--- config.mk ---
export PLATFORM = ihp-sg13g2
export DESIGN_NAME = pc_unit_flat
export DESIGN_NICKNAME = d
export VERILOG_FILES = /design/src/rtl/pc_unit_if.sv /design/src/rtl/pc_unit.sv /design/src/flat_wrapper.sv
export SDC_FILE = /design/constraint.sdc
export NUM_CORES = 1
export LEC_CHECK = 0
export ABC_CLOCK_PERIOD_IN_PS = 2900
export BUFFER_PORTS_ARGS = -buffer_cell sg13g2_buf_2
export CORE_UTILIZATION = 58
export CTS_CLUSTER_SIZE = 4
export DETAILED_ROUTE_END_ITERATION = 12
export PLACE_DENSITY = 0.83
export SLEW_MARGIN = 20
export SYNTH_ARGS = -nofsm -noshare
export SYNTH_HDL_FRONTEND = slang
export SYNTH_SLANG_ARGS = --single-unit
--- constraint.sdc ---
create_clock -name clk -period 2.9 [get_ports clk]
set_input_delay 0.725 -clock clk [delete_from_list [all_inputs] [get_ports clk]]
set_output_delay 0.725 -clock clk [all_outputs]
set_load 0.02 [all_outputs]
--- src/rtl/pc_unit_if.sv ---
// Fetch-stage bus between the pipeline control and pc_unit.
// Exception signals (exc_req/epc) exist only when PC_EXC_EN is defined.
interface pc_unit_if #(
  parameter int WIDTH = 32,
  parameter int IMM_W = 16
);
  logic             stall;
  logic             br_taken;
  logic [IMM_W-1:0] br_imm;
  logic             jump;
  logic [25:0]      jmp_target;
  logic [WIDTH-1:0] pc;
  logic [WIDTH-1:0] pc_plus;
  logic             pc_valid;
  logic             flush;
  logic             misalign;
`ifdef PC_EXC_EN
  logic             exc_req;
  logic [WIDTH-1:0] epc;
`endif

  modport master (
    output stall, br_taken, br_imm, jump, jmp_target,
`ifdef PC_EXC_EN
    output exc_req, input epc,
`endif
    input  pc, pc_plus, pc_valid, flush, misalign
  );

  modport slave (
    input  stall, br_taken, br_imm, jump, jmp_target,
`ifdef PC_EXC_EN
    input  exc_req, output epc,
`endif
    output pc, pc_plus, pc_valid, flush, misalign
  );
endinterface

--- src/rtl/pc_unit.sv ---
// Program-counter unit for the mips fetch stage: next-PC selection plus a
// BOOT/RUN/HOLD/FLUSH validity FSM. Optional exception redirect: PC_EXC_EN.
module pc_unit #(
  parameter int               WIDTH     = 32,
  parameter int               STEP      = 4,
  parameter logic [WIDTH-1:0] RESET_VEC = '0,
  parameter int               IMM_W     = 16
`ifdef PC_EXC_EN
  ,
  parameter logic [WIDTH-1:0] EXC_VEC   = 32'h0000_0180
`endif
) (
  input  logic     clk,
  input  logic     rst_n,
  pc_unit_if.slave bus
);

  typedef enum logic [1:0] {BOOT, RUN, HOLD, FLUSH} state_t;

  state_t           state_reg;
  logic [WIDTH-1:0] pc_reg;
  logic             pc_valid_reg;
  logic             flush_reg;
  logic             misalign_reg;
`ifdef PC_EXC_EN
  logic [WIDTH-1:0] epc_reg;
`endif

  logic [WIDTH-1:0] pc_plus_w;
  logic [WIDTH-1:0] br_offset;
  logic [WIDTH-1:0] branch_target;
  logic [WIDTH-1:0] jump_target;
  logic             redirect_next;
  logic [WIDTH-1:0] target_next;

  assign pc_plus_w = pc_reg + WIDTH'(STEP);

  // Word offset sign-extended and scaled by 4; bits beyond the immediate
  // replicate its sign bit.
  genvar gi;
  generate
    for (gi = 0; gi < WIDTH; gi++) begin : g_off
      if (gi < 2) begin : g_zero
        assign br_offset[gi] = 1'b0;
      end else if (gi - 2 < IMM_W) begin : g_imm
        assign br_offset[gi] = bus.br_imm[gi-2];
      end else begin : g_sign
        assign br_offset[gi] = bus.br_imm[IMM_W-1];
      end
    end

    if (WIDTH > 28) begin : g_jmp_region
      assign jump_target = {pc_plus_w[WIDTH-1:28], bus.jmp_target, 2'b00};
    end else begin : g_jmp_flat
      assign jump_target = {bus.jmp_target, 2'b00};
    end
  endgenerate

  assign branch_target = pc_plus_w + br_offset;

  always_comb begin
    redirect_next = bus.jump | bus.br_taken;
    target_next   = bus.jump ? jump_target : branch_target;
`ifdef PC_EXC_EN
    if (bus.exc_req) begin
      redirect_next = 1'b1;
      target_next   = EXC_VEC;
    end
`endif
  end

  always_ff @(posedge clk or negedge rst_n) begin
    if (!rst_n) begin
      state_reg    <= BOOT;
      pc_reg       <= RESET_VEC;
      pc_valid_reg <= 1'b0;
      flush_reg    <= 1'b0;
      misalign_reg <= 1'b0;
`ifdef PC_EXC_EN
      epc_reg      <= '0;
`endif
    end else begin
      case (state_reg)
        BOOT: begin
          state_reg    <= RUN;
          pc_valid_reg <= 1'b1;
          flush_reg    <= 1'b0;
        end
        default: begin
          if (redirect_next) begin
            pc_reg <= {target_next[WIDTH-1:2], 2'b00};
            if (|target_next[1:0]) misalign_reg <= 1'b1;
`ifdef PC_EXC_EN
            if (bus.exc_req) epc_reg <= pc_reg;
`endif
            state_reg    <= FLUSH;
            pc_valid_reg <= 1'b0;
            flush_reg    <= 1'b1;
          end else if (bus.stall) begin
            state_reg    <= HOLD;
            pc_valid_reg <= 1'b1;
            flush_reg    <= 1'b0;
          end else begin
            // After a bubble the redirect target itself is fetched next.
            if (state_reg != FLUSH) pc_reg <= pc_plus_w;
            state_reg    <= RUN;
            pc_valid_reg <= 1'b1;
            flush_reg    <= 1'b0;
          end
        end
      endcase
    end
  end

  assign bus.pc       = pc_reg;
  assign bus.pc_plus  = pc_plus_w;
  assign bus.pc_valid = pc_valid_reg;
  assign bus.flush    = flush_reg;
  assign bus.misalign = misalign_reg;
`ifdef PC_EXC_EN
  assign bus.epc      = epc_reg;
`endif

endmodule

--- src/flat_wrapper.sv ---
// flat-port wrapper written by rule: the top's interface ports become plain ports
module pc_unit_flat 
#(
  parameter int               WIDTH     = 32,
  parameter int               STEP      = 4,
  parameter logic [WIDTH-1:0] RESET_VEC = '0,
  parameter int               IMM_W     = 16

)
  (clk, rst_n, bus_stall, bus_br_taken, bus_br_imm, bus_jump, bus_jmp_target, bus_pc, bus_pc_plus, bus_pc_valid, bus_flush, bus_misalign);
  pc_unit_if #(.WIDTH(WIDTH), .IMM_W(IMM_W)) bus_i ();
  input  logic clk;
  input  logic rst_n;
  input wire logic [$bits(bus_i.stall)-1:0] bus_stall;
  input wire logic [$bits(bus_i.br_taken)-1:0] bus_br_taken;
  input wire logic [$bits(bus_i.br_imm)-1:0] bus_br_imm;
  input wire logic [$bits(bus_i.jump)-1:0] bus_jump;
  input wire logic [$bits(bus_i.jmp_target)-1:0] bus_jmp_target;
  output wire logic [$bits(bus_i.pc)-1:0] bus_pc;
  output wire logic [$bits(bus_i.pc_plus)-1:0] bus_pc_plus;
  output wire logic [$bits(bus_i.pc_valid)-1:0] bus_pc_valid;
  output wire logic [$bits(bus_i.flush)-1:0] bus_flush;
  output wire logic [$bits(bus_i.misalign)-1:0] bus_misalign;
  assign bus_i.stall = bus_stall;
  assign bus_i.br_taken = bus_br_taken;
  assign bus_i.br_imm = bus_br_imm;
  assign bus_i.jump = bus_jump;
  assign bus_i.jmp_target = bus_jmp_target;
  assign bus_pc = bus_i.pc;
  assign bus_pc_plus = bus_i.pc_plus;
  assign bus_pc_valid = bus_i.pc_valid;
  assign bus_flush = bus_i.flush;
  assign bus_misalign = bus_i.misalign;
  pc_unit #(.WIDTH(WIDTH), .STEP(STEP), .RESET_VEC(RESET_VEC), .IMM_W(IMM_W)) u_core (.clk(clk), .rst_n(rst_n), .bus(bus_i));
endmodule
==> impl_metrics.yaml <==
setup_path:
  path_buf_inv: 3
  crit_chain: "nand3_1, buf_4, nor3_2, buf_2, and4_1, and4_1, nand2_1, nor2_1, nand2_1, xnor2_1, buf_2"
  cp_slowest_stage_delay_ps: 280
  start_kind: "register"
  rrSetupSlack_ps: 200
  cp.required_ps: 2170
  worstPathMaxFanout: 8
  worst_ep_arrival_time_ps: 2000
  critPathTopFamily: "simple AND/OR/NAND/NOR gates"
  cpMaxStageDelayCell: "dfrbpq_1"
  critPathKind: "register to output port"
  critPathCaptureType: "output port"
grt:
  antenna_found_initial: 0
  grt_first_pass_wirelength_um: 33800
  grt_max_degree: 9
  grt_overflow: 0
  grt.total_usage_pct: 11.7
  grt_pass1_vias: 5414
route:
  via_per_inst: 6.72
  drt_pre_antenna_iters: 5
  ant_nets: 0
  vias: 5681
  drt_wl_total_um: 21300
  drt-initial-drc-count: 521
  wl_per_cell_um: 25.2
  drc: 0
floorplanning:
  start_util_pct: 59.8
  fp.coreArea_um2: 14100
  rows: 31
  ios: 114
  dieArea_um2: 24200
  die_height_um: 155
  dieWidth_um: 155
  tapCellCount: 0
sta:
  whs_ps: 316
  slew_headroom_pct: 80.2
  fin_crit_ps: 2730
  period_share_pct: 94.1
  rsz0062_at_grt: "false"
  tightest_slew_ps: 497
  finalSetupViolations: 0
  hold_viol: 0
  drv_fanout: 0
  skew_ps: 7.95
  fmax_ghz: 0.367
  fin_setup_tns_ps: 0
  finalMaxSlewViolations: 0
worst_hold_path:
  min_path_type: "register to register"
clocking:
  numCtsBuffers: 9
  clk_latency_ps: 220
  clockRootBuffer: "buf_4"
  tritoncts: "built"
  clkSinkCount: 34
  clock_path_buffers: 2
  htreeDepth: 3
  clk_pin_slew_ps: 40
run_status:
  status: "finished clean"
final_layout:
  n_fill_cell: 804
  drive_gt1_share_pct: 15.5
  area_growth_pct: 12.4
  final_nets: 889
  largest_reg_flops: 30
  insertedDiodeCount: 0
pwr:
  leakagePower_nw: 319
  powerDensity_nw_per_um2: 215
  ir_drop_mv: 4.16
synth:
  synth-seq-cells: 34
  ys_seq_area_share_pct: 19.8
  yosysWarnings: 1
  syn_area_per_cell_um2: 11.7
  yosys.cell_types.count: 35
  syn_area_um2: 8410
  syn_inst: 721
job:
  cap_violations: 0
placed_design:
  gp_congestion: 0.523
  portBuffers: 108
  dpl.hpwl_um: 17300
## cell families after synthesis
kind of cell,after synthesis,share of synthesized area [%]
AND/OR/NAND/NOR,327,35.6
AO/OA/AOI/OAI,180,22.5
buffers and inverters,114,10.5
XOR/XNOR,59,10.2
flip-flops,34,19.8
multiplexers,6,1.29
other,1,0.0863
## routing by layer
metal	routed length, um	global-route usage (%)	part of all wire, %	vias up
Metal1	-	-	-	2799
Metal2	10400	29.4	49	2587
Metal3	9340	18.3	44	291
Metal4	1530	0.530	7.2	4
Metal5	9	0	0.042	-
## final timing paths
path,depth (start not counted),endpoint,startpoint
hold reg to reg,2,u_core.bus.pc[31]$_DFFE_PN0P_,u_core.bus.pc[31]$_DFFE_PN0P_
max in group asynchronous,3,u_core.bus.pc[2]$_DFFE_PN0P_,rst_n
min in group asynchronous,1,u_core.bus.pc[22]$_DFFE_PN0P_,rst_n
setup / recovery,11,bus_pc_plus[30],u_core.bus.pc[4]$_DFFE_PN0P_
hold / removal,2,u_core.bus.pc[31]$_DFFE_PN0P_,u_core.bus.pc[31]$_DFFE_PN0P_
setup reg to reg,16,u_core.bus.pc[30]$_DFFE_PN0P_,u_core.bus.pc[4]$_DFFE_PN0P_
## layout by cell type, fill, tap and decap left out, types with 20 or more instances in the layout
master / n
nand3_1: 51
inv_1: 45
a221oi_1: 23
a22oi_1: 21
nor3_1: 22
dfrbpq_1: 34
a21o_1: 23
buf_2: 111
nand4_1: 20
xnor2_1: 47
a21oi_1: 45
nand2_1: 68
nor2_1: 66
o21ai_1: 65
buf_1: 69
## worst register-to-register path, stage by stage (launching register included)
cell and delay (ps):
dfrbpq_1 280, nand3_1 120, buf_4 100, nor3_2 80, buf_2 120, buf_2 110, nand4_1 150, xnor2_1 240
xor2_1 180, and4_1 210, a21oi_2 120, nor3_1 330, buf_1 160, nor4_2 50, a221oi_1 100, or3_1 130
xnor2_1 90
## cell usage after synthesis (all sizes together)
cell type | instances | area share (%)
xor2 | 12 | 2.1
mux2 | 6 | 1.3
nor2 | 68 | 5.9
nand4 | 20 | 2.6
a22oi | 21 | 2.7
tielo | 1 | 0.086
dfrbpq | 34 | 20
and3 | 15 | 2.3
o21ai | 65 | 7.0
or3 | 5 | 0.75
xnor2 | 47 | 8.1
or2 | 10 | 1.1
a21oi | 48 | 5.4
a21o | 23 | 3.5
inv | 39 | 2.5
nand2b | 7 | 0.75
nand2 | 70 | 6.1
nor4 | 16 | 2.2
nand3b | 7 | 1.1
nand3 | 51 | 5.5
a221oi | 23 | 4.0
and2 | 16 | 1.7
nor3 | 23 | 2.6
or4 | 5 | 0.86
and4 | 11 | 1.9
buf | 75 | 8.0
nor2b | 3 | 0.32
## final cells by class
cell class	count	area (um2)	share of cell area (%)
multi-input combinational	572	5860	61.9
clock inverter	6	32.7	0.345
sequential	34	1670	17.6
inverter	39	212	2.24
clock buffer	9	131	1.38
tie	5	36.3	0.384
timing repair buffer	181	1520	16.1
## where the power goes
| part | internal (W) | switching [W] |
|---|---|---|
| combinational | 0.000374 | 0.000604 |
| clock | 0.000120 | 0.000119 |
| sequential | 0.000730 | 0.0000829 |
| total | 0.00122 | 0.000806 |
## metrics by stage
stage | std cells | utilization, % | cell area, um2 | power, W | setup slack [ps]
after floorplan | 725 | - | 8440 | 0.00150 | 315
after CTS | 844 | 67.1 | 9430 | 0.00202 | 111
after global routing | 846 | 67.3 | 9460 | 0.00216 | 3.93
after detailed placement | 827 | 65.8 | 9250 | 0.00178 | 66.2
final | 846 | 67.3 | 9460 | 0.00203 | 172
after global placement | 827 | 65.8 | 9250 | 0.00175 | 168
## repair_timing
action	CTS	global route
pin swaps	1	1
gates resized for setup	0	2
setup buffers	2	2
setup endpoints to repair	1	13
hold buffers	0	0
Power figures use the tool's default switching activity.
